<file path="src/rtl/branch_cmp_sched.sv">
// branch_cmp_sched: sequencer and round-robin arbiter that lets the branch unit
// and the ALU SLT/SLTU path share a single 32-bit comparator. Operands and mode
// are registered on accept, flags are sampled one cycle later, and the result is
// returned as a single-cycle response strobe with held response data.
module branch_cmp_sched (
    input  logic        clk,
    input  logic        rst_n,
    input  logic        br_req_valid,
    output logic        br_req_ready,
    input  logic [2:0]  br_funct3,
    input  logic [31:0] br_rs1,
    input  logic [31:0] br_rs2,
    output logic        br_resp_valid,
    output logic        br_taken,
    output logic        br_illegal,
    input  logic        slt_req_valid,
    output logic        slt_req_ready,
    input  logic        slt_unsigned,
    input  logic [31:0] slt_rs1,
    input  logic [31:0] slt_rs2,
    output logic        slt_resp_valid,
    output logic [31:0] slt_result,
    output logic        cmp_brun,
    output logic [31:0] cmp_in_a,
    output logic [31:0] cmp_in_b,
    input  logic        cmp_breq,
    input  logic        cmp_brlt,
    output logic [15:0] br_taken_cnt
);

    typedef enum logic [1:0] {
        ST_IDLE = 2'd0,
        ST_CMP  = 2'd1,
        ST_RESP = 2'd2
    } state_t;

    // funct3 010/011 are not RV32I branches
    function automatic logic f3_illegal(input logic [2:0] f3);
        logic ill;
        case (f3)
            3'b010:  ill = 1'b1;
            3'b011:  ill = 1'b1;
            default: ill = 1'b0;
        endcase
        return ill;
    endfunction

    // BLTU/BGEU run the comparator in unsigned mode, everything else signed
    function automatic logic f3_unsigned(input logic [2:0] f3);
        logic uns;
        case (f3)
            3'b110:  uns = 1'b1;
            3'b111:  uns = 1'b1;
            default: uns = 1'b0;
        endcase
        return uns;
    endfunction

    // breq is only looked at for BEQ/BNE, which always run in signed mode
    function automatic logic f3_taken(input logic [2:0] f3, input logic eq, input logic lt);
        logic tk;
        case (f3)
            3'b000:  tk = eq;
            3'b001:  tk = ~eq;
            3'b100:  tk = lt;
            3'b101:  tk = ~lt;
            3'b110:  tk = lt;
            3'b111:  tk = ~lt;
            default: tk = 1'b0;
        endcase
        return tk;
    endfunction

    state_t      state_q, state_d;
    logic        br_ready_q, br_ready_d;
    logic        slt_ready_q, slt_ready_d;
    logic        last_slt_q, last_slt_d;
    logic        req_is_br_q, req_is_br_d;
    logic [2:0]  funct3_q, funct3_d;
    logic        cmp_brun_q, cmp_brun_d;
    logic [31:0] cmp_in_a_q, cmp_in_a_d;
    logic [31:0] cmp_in_b_q, cmp_in_b_d;
    logic        br_resp_valid_q, br_resp_valid_d;
    logic        br_taken_q, br_taken_d;
    logic        br_illegal_q, br_illegal_d;
    logic        slt_resp_valid_q, slt_resp_valid_d;
    logic [31:0] slt_result_q, slt_result_d;
    logic [15:0] br_taken_cnt_q, br_taken_cnt_d;

    logic        grant_br_s;
    logic        grant_slt_s;
    logic        accept_br_s;
    logic        accept_slt_s;
    logic        taken_s;

    assign accept_br_s  = br_req_valid & br_ready_q;
    assign accept_slt_s = slt_req_valid & slt_ready_q;
    assign taken_s      = f3_taken(funct3_q, cmp_breq, cmp_brlt);

    // Round-robin grant: a lone requester wins, on contention the one not served last wins
    always_comb begin
        grant_br_s  = 1'b0;
        grant_slt_s = 1'b0;
        if (br_req_valid && (!slt_req_valid || last_slt_q)) begin
            grant_br_s = 1'b1;
        end else if (slt_req_valid) begin
            grant_slt_s = 1'b1;
        end else begin
            grant_br_s  = 1'b0;
            grant_slt_s = 1'b0;
        end
    end

    // Sequencer next-state: accept in IDLE, sample flags in CMP, re-arm readys in RESP
    always_comb begin
        state_d          = state_q;
        br_ready_d       = 1'b0;
        slt_ready_d      = 1'b0;
        last_slt_d       = last_slt_q;
        req_is_br_d      = req_is_br_q;
        funct3_d         = funct3_q;
        cmp_brun_d       = cmp_brun_q;
        cmp_in_a_d       = cmp_in_a_q;
        cmp_in_b_d       = cmp_in_b_q;
        br_resp_valid_d  = 1'b0;
        br_taken_d       = br_taken_q;
        br_illegal_d     = br_illegal_q;
        slt_resp_valid_d = 1'b0;
        slt_result_d     = slt_result_q;
        br_taken_cnt_d   = br_taken_cnt_q;
        case (state_q)
            ST_IDLE: begin
                if (accept_br_s) begin
                    state_d     = ST_CMP;
                    last_slt_d  = 1'b0;
                    req_is_br_d = 1'b1;
                    funct3_d    = br_funct3;
                    cmp_brun_d  = f3_unsigned(br_funct3);
                    cmp_in_a_d  = br_rs1;
                    cmp_in_b_d  = br_rs2;
                end else if (accept_slt_s) begin
                    state_d     = ST_CMP;
                    last_slt_d  = 1'b1;
                    req_is_br_d = 1'b0;
                    funct3_d    = 3'b000;
                    cmp_brun_d  = slt_unsigned;
                    cmp_in_a_d  = slt_rs1;
                    cmp_in_b_d  = slt_rs2;
                end else begin
                    br_ready_d  = grant_br_s;
                    slt_ready_d = grant_slt_s;
                end
            end
            ST_CMP: begin
                state_d = ST_RESP;
                if (req_is_br_q) begin
                    br_resp_valid_d = 1'b1;
                    br_taken_d      = taken_s;
                    br_illegal_d    = f3_illegal(funct3_q);
                    if (taken_s) begin
                        br_taken_cnt_d = br_taken_cnt_q + 16'd1;
                    end else begin
                        br_taken_cnt_d = br_taken_cnt_q;
                    end
                end else begin
                    slt_resp_valid_d = 1'b1;
                    slt_result_d     = {31'd0, cmp_brlt};
                end
            end
            ST_RESP: begin
                state_d     = ST_IDLE;
                br_ready_d  = grant_br_s;
                slt_ready_d = grant_slt_s;
            end
            default: begin
                state_d = ST_IDLE;
            end
        endcase
    end

    // State and output registers; last-served pointer resets to SLT so branch wins first
    always_ff @(posedge clk or negedge rst_n) begin
        if (!rst_n) begin
            state_q          <= ST_IDLE;
            br_ready_q       <= 1'b0;
            slt_ready_q      <= 1'b0;
            last_slt_q       <= 1'b1;
            req_is_br_q      <= 1'b0;
            funct3_q         <= 3'b000;
            cmp_brun_q       <= 1'b0;
            cmp_in_a_q       <= 32'd0;
            cmp_in_b_q       <= 32'd0;
            br_resp_valid_q  <= 1'b0;
            br_taken_q       <= 1'b0;
            br_illegal_q     <= 1'b0;
            slt_resp_valid_q <= 1'b0;
            slt_result_q     <= 32'd0;
            br_taken_cnt_q   <= 16'd0;
        end else begin
            state_q          <= state_d;
            br_ready_q       <= br_ready_d;
            slt_ready_q      <= slt_ready_d;
            last_slt_q       <= last_slt_d;
            req_is_br_q      <= req_is_br_d;
            funct3_q         <= funct3_d;
            cmp_brun_q       <= cmp_brun_d;
            cmp_in_a_q       <= cmp_in_a_d;
            cmp_in_b_q       <= cmp_in_b_d;
            br_resp_valid_q  <= br_resp_valid_d;
            br_taken_q       <= br_taken_d;
            br_illegal_q     <= br_illegal_d;
            slt_resp_valid_q <= slt_resp_valid_d;
            slt_result_q     <= slt_result_d;
            br_taken_cnt_q   <= br_taken_cnt_d;
        end
    end

    assign br_req_ready   = br_ready_q;
    assign slt_req_ready  = slt_ready_q;
    assign br_resp_valid  = br_resp_valid_q;
    assign br_taken       = br_taken_q;
    assign br_illegal     = br_illegal_q;
    assign slt_resp_valid = slt_resp_valid_q;
    assign slt_result     = slt_result_q;
    assign cmp_brun       = cmp_brun_q;
    assign cmp_in_a       = cmp_in_a_q;
    assign cmp_in_b       = cmp_in_b_q;
    assign br_taken_cnt   = br_taken_cnt_q;

endmodule

</file>
<file path="config.mk">
export PLATFORM = asap7
export DESIGN_NAME = branch_cmp_sched
export DESIGN_NICKNAME = d
export VERILOG_FILES = /design/src/rtl/branch_cmp_sched.sv
export SDC_FILE = /design/constraint.sdc
export NUM_CORES = 1
export LEC_CHECK = 0
export BUFFER_PORTS_ARGS = -buffer_cell BUFx2_ASAP7_75t_R
export CORE_UTILIZATION = 51
export CORNER = TC
export DETAILED_ROUTE_END_ITERATION = 8
export PLACE_DENSITY = 0.95
export SLEW_MARGIN = 20
export SYNTH_ARGS = -nofsm -noshare
export SYNTH_HDL_FRONTEND = slang
export SYNTH_SLANG_ARGS = --single-unit
export TNS_END_PERCENT = 100
</file>
<file path="constraint.sdc">
# times in ps, capacitances in fF
create_clock -name clk -period 810 [get_ports clk]
set_input_delay 81 -clock clk [delete_from_list [all_inputs] [get_ports clk]]
set_output_delay 81 -clock clk [all_outputs]
set_load 0.5 [all_outputs]
</file>
==> results.json, run 1 <==
{
  "status": "finished clean",
  "fill_cells": 587,
  "cts_resized": 0,
  "gp_congestion": 0.553,
  "ir_worst_vdd_v": 0.00435,
  "fp.dieW_um": 13.3,
  "grt_max_degree": 72,
  "crit_buf_inv": 4,
  "cts_sinks": 95,
  "clock_path_buffers": 2,
  "crit_fanout": 32,
  "finClkSkew_ps": 4.95,
  "arrival_ps": 386,
  "ff2ff_path_depth": 8,
  "drv_slew": 0,
  "clkLatencyLatePin_ps": 64,
  "diodes": 0,
  "yosys-top-cells-area": "DFFASRHQNx1 (56%), AO222x2 (17%), INVx1 (6.3%)",
  "r2r-end": "cmp_in_b[25]$_DFFE_PN0P_",
  "cts_tree": "done",
  "fin_cells": 775,
  "synth_warnings": 1,
  "start_util_pct": 52.2,
  "yosys-top-cells-count": "DFFASRHQNx1 (95), INVx1 (93), AO222x2 (64), BUFx2 (50), XNOR2x2 (13)",
  "totalNegativeSetupSlack_ps": 0,
  "final_nets": 828,
  "post_drt_wl_per_cell_um": 2.02,
  "num_rows": 41,
  "critPathSlowestCell": "DFFASRHQNx1",
  "rsz0062_at_grt": "no",
  "setup_violations": 0,
  "dieArea_um2": 176,
  "cpMostUsedCell": "BUFx16f",
  "area_growth_pct": 33.5,
  "worstPathRequired_ps": 866,
  "coreArea_um2": 124,
  "die_h_um": 13.3,
  "stdcell_area_um2": 86.3,
  "pin_count": 257,
  "final-hold-violation-count": 0,
  "synth_top_area_share_pct": 55.7,
  "cts_hold_buf": 0,
  "synth_ff_type": "DFFASRHQNx1",
  "dp.cells": 757,
  "synth_largest_area_cell": "DFFASRHQNx1",
  "synth_area_um2": 64.6,
  "holdWs_ps": 26.5,
  "synth.distinct_cells": 29,
  "rrSetupSlack_ps": 480,
  "period_share_pct": 40.7,
  "crit_cells": 8,
  "synthArstFlopShare_pct": 100,
  "cp_top_family": "compound AO/OA/AOI/OAI gates",
  "relSlewSlack_pct": 32.0,
  "wl_um": 1570,
  "worst-setup-path-type": "flop to flop",
  "drv_cap": 0,
  "cp-endpoint": "cmp_in_b[25]$_DFFE_PN0P_",
  "syn_inst": 382,
  "htree_levels": 3,
  "clk_pin_slew_worst_paths_ps": 26,
  "drc": 0,
  "grt_pass1_wl_um": 2410,
  "grt_usage_pct": 10.6,
  "final.min_clock_period_ps": 330,
  "ys_ff_latch": 95,
  "hold_class": "primary input to asynchronous set/reset pin",
  "drt_pass1_iterations": 4,
  "drt_iter0_drc": 158,
  "via_per_inst": 6.54,
  "critPathLaunch": "br_req_ready$_DFF_PN0_",
  "portBuffers": 225,
  "worst_pin_slew_ps": 217,
  "synth.avg_cell_area_um2": 0.169,
  "final_layout_size_suffix_gt1_share_pct": 48.8,
  "first_global_vias": 4973,
  "synth_most_common_cell": "DFFASRHQNx1",
  "pwr_density_cell_nw_per_um2": 6840,
  "dp_hpwl_um": 1240,
  "start_kind": "flop",
  "path_cells": "INVx3 > AO22x2 > NAND3x2 > INVx4 > OA21x2 > BUFx16f > BUFx16f > AO222x2",
  "end_kind": "flop",
  "postPlaceCellArea_um2": 83.8,
  "ys_seq_area_share_pct": 55.7,
  "clock.fmax_mhz": 3030,
  "ant_nets": 0,
  "postCtsSetupBuffers": 0,
  "cts_buffers": 9,
  "gr-total-overflow": 0,
  "dr_total_vias": 5071,
  "r2r-start": "br_req_ready$_DFF_PN0_",
  "max_stage_delay_ps": 71,
  "root_buffer": "BUFx4",
  "p_leak_nw": 55.4
}
## final cells by class
class,count,area (um^2),area share (%)
Sequential cell,95,36.0,41.7
Multi-Input combinational cell,130,18.9,21.9
Timing Repair Buffer,231,17.8,20.6
Tie cell,126,5.51,6.39
Inverter,97,4.34,5.03
Tap cell,82,2.39,2.77
Clock buffer,13,1.31,1.52
Clock inverter,1,0.0729,0.0845
## placed cells by master, fill, tap and decap left out, drive strengths merged
cell type	count
OA211	2
AND2	6
NAND3	1
OR3	9
AO32	1
TIEHI	95
AND4	1
AO22	4
NOR2	1
DFFASRHQN	95
INV	98
AO222	64
AOI21	1
BUF	244
OA21	2
OR4	10
TIELO	31
AO21	4
OAI21	7
AND3	3
XNOR2	14
## state kept, by name, indices dropped and copies added (netlist names), 2 cells and up
signal        cells
cmp_in_a         32
cmp_in_b         32
br_taken_cnt     16
funct3_q          3
state_q           2
## worst min-delay path by stage
stage / startpoint / to / slack [ps]
after floorplan: rst_n / last_slt_q$_DFFE_PN1P_ / 54
after global placement: br_taken$_DFFE_PN0P_ / br_taken$_DFFE_PN0P_ / 57
after detailed placement: br_taken$_DFFE_PN0P_ / br_taken$_DFFE_PN0P_ / 58
after CTS: rst_n / cmp_in_b[8]$_DFFE_PN0P_ / 32
after global routing: rst_n / cmp_in_b[8]$_DFFE_PN0P_ / 28
final: rst_n / cmp_in_b[8]$_DFFE_PN0P_ / 27
## routing by layer
| layer | global-route usage [%] | up-vias | routed length (um) |
|---|---|---|---|
| M5 | 6.50 | 0 | 145 |
| M1 | - | 1797 | - |
| M6 | 0 | 0 | 0 |
| M2 | 21.4 | 2625 | 455 |
| M7 | 0 | - | 0 |
| M3 | 20.1 | 499 | 720 |
| M4 | 4.99 | 150 | 247 |
## stage by stage
step                      util, %  total power, mW  worst slack [ps]
final                        69.8            0.591               480
after global routing         69.8            0.612               477
after detailed placement     67.7            0.515               361
after floorplan                 -            0.438               529
after global placement       67.7            0.507               372
after CTS                    68.8            0.582               379
## worst register-to-register path, stage delays in order, from the launching register on
cell	delay [ps]
DFFASRHQNx1	71
INVx3	12
AO22x2	33
NAND3x2	38
INVx4	13
OA21x2	28
BUFx16f	30
BUFx16f	37
AO222x2	60
## power breakdown
group / internal [mW] / leakage [nW] / total [mW] / switching (mW)
clock: 0.0283 / 1.59 / 0.0702 / 0.0418
combinational: 0.163 / 37.7 / 0.279 / 0.116
sequential: 0.217 / 16.2 / 0.242 / 0.0245
## kinds of logic after synthesis
logic type | count (synthesis) | share of synthesized area (%)
compound gates | 85 | 21.0
flops | 95 | 55.7
buf+inv | 155 | 14.9
other cells | 2 | 0.135
xor+xnor | 14 | 3.50
simple gates | 31 | 4.76
Note: power is estimated with default switching activity, not from simulation.
==> run 2: changes to the inputs <==
--- a/config.mk
+++ b/config.mk
@@ -6,10 +6,10 @@
 export NUM_CORES = 1
 export LEC_CHECK = 0
 export BUFFER_PORTS_ARGS = -buffer_cell BUFx2_ASAP7_75t_R
-export CORE_UTILIZATION = 51
+export CORE_UTILIZATION = 43
 export CORNER = TC
 export DETAILED_ROUTE_END_ITERATION = 8
-export PLACE_DENSITY = 0.95
+export PLACE_DENSITY = 0.86
 export SLEW_MARGIN = 20
 export SYNTH_ARGS = -nofsm -noshare
 export SYNTH_HDL_FRONTEND = slang
==> constraint.sdc (replaced) <==
# times in ps, capacitances in fF
create_clock -name clk -period 290 [get_ports clk]
set_input_delay 29 -clock clk [delete_from_list [all_inputs] [get_ports clk]]
set_output_delay 29 -clock clk [all_outputs]
set_load 0.5 [all_outputs]
==> run 2 against run 1 <==
  * The run now ends with negative setup slack unresolved
  * Via count increased by 20%
  * Cell count grew 23%
  * Non-clock buffer count increased by 171
  * Clock skew up 0.82 ps
  * Highest routed layer unchanged
==> results.json, run 2 (synthesized netlist as in run 1, its figures left out) <==
{
  "pin_count": 257,
  "diodes": 0,
  "final_nets": 999,
  "dieArea_um2": 203,
  "fin_cells": 956,
  "fin_util_pct": 66.8,
  "final_common_cell": "BUFx2",
  "worst-setup-path-type": "flop to flop",
  "start_util_pct": 43.6,
  "start_kind": "flop",
  "worstPathRequired_ps": 353,
  "finClkSkew_ps": 5.77,
  "gr-total-overflow": 0,
  "dp.cells": 777,
  "die_h_um": 14.3,
  "first_global_vias": 6048,
  "status": "finished with violations",
  "final_layout_size_suffix_gt1_share_pct": 59.0,
  "grt_usage_pct": 11.1,
  "setup_ws_ps": -14.4,
  "place_ws_ps": 16.2,
  "critPathLaunch": "br_req_ready$_DFF_PN0_",
  "clkLatencyLatePin_ps": 66,
  "setup_violations": 27,
  "cts_tree": "done",
  "dr_wl_m3_um": 968,
  "final_cell_mix": "BUFx2 (386), DFFASRHQNx1 (95), TIEHIx1 (95)",
  "wl_m4_um": 241,
  "drt-m2-wl_um": 569,
  "arrival_ps": 367,
  "drt_iter0_drc": 204,
  "portBuffers": 225,
  "clock.fmax_mhz": 3290,
  "final-hold-violation-count": 0,
  "worst_pin_slew_ps": 133,
  "post_drt_wl_per_cell_um": 2.01,
  "p_leak_nw": 67.7,
  "gp_congestion": 0.603,
  "clock_path_buffers": 2,
  "grtUsagem3_pct": 23.1,
  "holdCritStartpoint": "slt_rs2[4]",
  "grt_busiest_layer": "M3",
  "holdWs_ps": 4.58,
  "pwr_density_cell_nw_per_um2": 19000,
  "drv_slew": 0,
  "relSlewSlack_pct": 58.3,
  "cts_buffers": 9,
  "period_share_pct": 105,
  "num_rows": 45,
  "violations": "negative setup slack",
  "clk_pin_slew_worst_paths_ps": 30,
  "cts_sinks": 95,
  "root_buffer": "BUFx4",
  "htree_levels": 3,
  "totalNegativeSetupSlack_ps": -252,
  "fp.dieW_um": 14.3,
  "wl_um": 1920,
  "drc": 0,
  "grt.m4_usage_pct": 4.70,
  "dp_hpwl_um": 1290,
  "drv_cap": 0,
  "hold_class": "primary input to flop",
  "final.min_clock_period_ps": 304,
  "drt_pass1_iterations": 4,
  "crit_fanout": 45,
  "area_growth_pct": 53.4,
  "coreArea_um2": 148,
  "end_kind": "flop",
  "grt_max_degree": 71,
  "fill_cells": 612,
  "use_m2_pct": 20.7,
  "dr_total_vias": 6078,
  "via_per_inst": 6.36,
  "grt_pass1_wl_um": 2940,
  "r2r-start": "br_req_ready$_DFF_PN0_",
  "ant_nets": 0,
  "ir_worst_vdd_v": 0.00551
}
==> run 2: cell count changes in the layout (fill, tap and decap cells not counted), sizes merged <==
cell  previous run  this run
INV             98       102
BUF            244       413
==> run 2: worst max-delay path: stages (launching register included) <==
cell and delay [ps]:
DFFASRHQNx1 72, INVx3 12, AO22x2 33, NAND3x2 23, INVx4 9, OA21x2 23, BUFx12f 23, AO222x2 59
BUFx2 21
==> run 2: what timing repair did <==
action,in CTS,in global routing
setup buffers,0,1
gates resized for setup,0,7
hold buffers,147,14
hold endpoints to repair,81,14
endpoints found under the setup margin,0,25
==> run 2: routing by layer <==
metal / up-vias / part of all wire (%)
M5: 0 / 7.5
M1: 2141 / -
M2: 3162 / 30
M4: 170 / 13
M3: 605 / 50
M6: 0 / 0
M7: - / 0
==> run 2: final timing paths <==
kind,slack [ps],endpoint,depth (start not counted)
max,-14,cmp_in_a[20]$_DFFE_PN0P_,8
min,5,cmp_in_b[4]$_DFFE_PN0P_,3
max reg2reg,-14,cmp_in_a[20]$_DFFE_PN0P_,8
min reg2reg,60,br_taken$_DFFE_PN0P_,1
max in group asynchronous,223,cmp_in_b[12]$_DFFE_PN0P_,4
min in group asynchronous,7,cmp_in_b[5]$_DFFE_PN0P_,4
==> run 2: layout make-up <==
cell class	count	area [um^2]	share of cell area, %
clock inverter	5	0.379	0.382
clock buffer	11	1.20	1.21
multi-input combinational	130	18.9	19.1
timing repair buffer	402	30.1	30.4
sequential	95	36.0	36.3
tie	126	5.51	5.56
inverter	97	4.34	4.38
tap	90	2.62	2.65
==> run 2: power by group <==
part | total, mW | leakage (nW) | internal (mW) | switching (mW)
clock | 0.212 | 1.86 | 0.0812 | 0.131
combinational | 0.999 | 49.7 | 0.593 | 0.405
sequential | 0.670 | 16.2 | 0.606 | 0.0639
==> run 2: metrics by stage <==
stage               total power [mW]  cell area, um^2
finish                          1.88             99.1
global route                    1.94             99.1
CTS                             1.84             97.5
detailed placement              1.46             85.2
global placement                1.44             85.2
floorplan                       1.22             70.1
==> run 3: changes to the inputs <==
--- a/config.mk
+++ b/config.mk
@@ -5,11 +5,12 @@
 export SDC_FILE = /design/constraint.sdc
 export NUM_CORES = 1
 export LEC_CHECK = 0
-export BUFFER_PORTS_ARGS = -buffer_cell BUFx2_ASAP7_75t_R
-export CORE_UTILIZATION = 43
+export CAP_MARGIN = 25
+export CORE_UTILIZATION = 55
 export CORNER = TC
 export DETAILED_ROUTE_END_ITERATION = 8
-export PLACE_DENSITY = 0.86
+export DONT_BUFFER_PORTS = 1
+export PLACE_DENSITY = 0.84
 export SLEW_MARGIN = 20
 export SYNTH_ARGS = -nofsm -noshare
 export SYNTH_HDL_FRONTEND = slang
==> run 3 against run 2 <==
  * The run ends with negative hold slack, negative setup slack unresolved
  * Non-clock buffer count fell by 143
  * Worst hold slack got worse by 14 ps
  * Clock power barely moved
  * Clock skew fell by 0.94 ps
  * Critical path depth fell by 1
  * Wire length fell by 0.68%
  * Sequential share of layout area rose by 4.5 points
  * Clock-buffer cell count rose by 3
  * Critical endpoint is now cmp_brun$_DFFE_PN0P_
==> results.json, run 3 (synthesized netlist as in run 1, its figures left out) <==
{
  "status": "finished with violations",
  "violations": "negative hold slack, negative setup slack",
  "end_kind": "flop",
  "diodes": 0,
  "final-hold-violation-count": 28,
  "clock.fmax_mhz": 3400,
  "drt-m2-wl_um": 493,
  "final_nets": 856,
  "dr_total_vias": 5525,
  "drt_pass1_iterations": 4,
  "root_buffer": "BUFx4",
  "cts_buffers": 9,
  "coreArea_um2": 114,
  "dr_wl_m3_um": 934,
  "gp_congestion": 0.556,
  "final_layout_size_suffix_gt1_share_pct": 50.9,
  "area_growth_pct": 36.5,
  "multi_input_area_um2": 18.9,
  "ff2ff_path_depth": 7,
  "portBuffers": 0,
  "first_global_vias": 4511,
  "final_common_cell": "BUFx2",
  "r2r-start": "br_req_ready$_DFF_PN0_",
  "arrival_ps": 343,
  "num_rows": 39,
  "post_drt_wl_per_cell_um": 2.39,
  "rsz0062_at_grt": "yes",
  "start_util_pct": 56.8,
  "clk_pin_slew_worst_paths_ps": 26,
  "dieArea_um2": 165,
  "p_leak_nw": 56.3,
  "power_switching_mw": 0.521,
  "ant_nets": 0,
  "start_kind": "flop",
  "grt_max_degree": 71,
  "min_path_cells": 2,
  "clock_path_buffers": 2,
  "rrSetupSlack_ps": -4,
  "cts_sinks": 95,
  "gr-total-overflow": 0,
  "r2r-end": "cmp_brun$_DFFE_PN0P_",
  "pin_count": 257,
  "p_int_mw": 1.07,
  "fill_cells": 360,
  "final_cell_mix": "BUFx2 (248), DFFASRHQNx1 (95), TIEHIx1 (95)",
  "drc": 0,
  "totalNegativeSetupSlack_ps": -5.03,
  "final.min_clock_period_ps": 294,
  "crit_fanout": 70,
  "ir_worst_vdd_v": 0.0126,
  "relSlewSlack_pct": 59.4,
  "sequentialPowerShare_pct": 42.5,
  "clockPowerShare_pct": 13.5,
  "period_share_pct": 101,
  "die_h_um": 12.8,
  "wl_m4_um": 337,
  "holdWs_ps": -9.55,
  "holdPathEnd": "cmp_in_a[26]$_DFFE_PN0P_",
  "drt_iter0_drc": 210,
  "dp_hpwl_um": 1050,
  "fp.dieW_um": 12.8,
  "finClkSkew_ps": 4.83,
  "via_per_inst": 6.90,
  "cts_tree": "done",
  "regArea_um2": 36.0,
  "grt_pass1_wl_um": 2360,
  "worst_pin_slew_ps": 130,
  "switching_share_pct": 32.8,
  "setup_ws_ps": -4.00,
  "drv_cap": 0,
  "setup_violations": 3,
  "pwr_density_cell_nw_per_um2": 18000,
  "grt_usage_pct": 11.3,
  "hold_class": "primary input to flop",
  "power_frac_comb_pct": 43.9,
  "drv_slew": 0,
  "worst-setup-path-type": "flop to flop",
  "worstPathRequired_ps": 339,
  "clkLatencyLatePin_ps": 65,
  "wl_um": 1910,
  "htree_levels": 3,
  "holdCritStartpoint": "slt_rs1[26]",
  "postCtsSetupBuffers": 0
}
## run 3: cell count changes in the layout (fill, tap and decap cells not counted), sizes merged
cell	previous run	this run
BUF	413	273
INV	102	99
## run 3: layout make-up
type	instances	area share [%]
inverters	97	4.92
clock buffers	14	1.69
multi-input cells	130	21.4
flip-flops and latches	95	40.8
well taps	78	2.58
tie cells	126	6.25
repair buffers	259	22.1
clock inverters	2	0.198
## run 3: worst max-delay path by stage
stage,startpoint,endpoint,slack (ps)
final,br_req_ready$_DFF_PN0_,cmp_brun$_DFFE_PN0P_,-4
after detailed placement,br_req_ready$_DFF_PN0_,cmp_in_b[29]$_DFFE_PN0P_,11
after global placement,br_req_ready$_DFF_PN0_,cmp_in_b[11]$_DFFE_PN0P_,16
after CTS,br_req_ready$_DFF_PN0_,cmp_in_b[29]$_DFFE_PN0P_,7
after floorplan,br_taken_cnt[1]$_DFFE_PN0P_,br_taken_cnt[15]$_DFFE_PN0P_,9
after global routing,br_req_ready$_DFF_PN0_,cmp_brun$_DFFE_PN0P_,-12
## run 3: routing by layer
layer / track usage [%] / share of wire [%] / up-vias
M1: - / - / 1855
M2: 22.6 / 26 / 2778
M3: 22.0 / 49 / 736
M4: 5.94 / 18 / 156
M5: 5.79 / 7.6 / 0
M6: 0 / 0 / 0
M7: 0 / 0 / -
## run 3: timing repair
action / 4_1_cts / 5_1_grt
setup endpoints to repair: 0 / 32
hold buffers: 112 / 134
endpoints found under the hold margin: 167 / 69
## run 3: power by group through the flow
| stage | logic [mW] | registers (mW) | clock network (mW) |
|---|---|---|---|
| 2_1_floorplan | 0.547 | 0.678 | 0 |
| 3_3_place_gp | 0.569 | 0.679 | 0 |
| 3_5_place_dp | 0.577 | 0.682 | 0 |
| 4_1_cts | 0.639 | 0.670 | 0.214 |
| 5_1_grt | 0.725 | 0.683 | 0.227 |
| 6_report | 0.698 | 0.676 | 0.215 |
## run 3: metrics by stage
stage	util (%)	total power, mW	area (um^2)	setup slack, ps	std cells
6_report	77.6	1.59	88.2	-4.00	801
5_1_grt	77.6	1.63	88.2	-12.4	801
4_1_cts	68.9	1.52	78.4	7.11	667
3_5_place_dp	60.2	1.26	68.4	11.0	539
3_3_place_gp	60.2	1.25	68.4	16.0	539
2_1_floorplan	-	1.22	70.1	9.32	506
## run 3: critical path: stages, from the launching register on
cell and delay [ps]:
DFFASRHQNx1 71, INVx3 14, AO22x2 34, NAND3x2 24
BUFx8 50, AO32x1 40, AO21x1 17, BUFx2 18
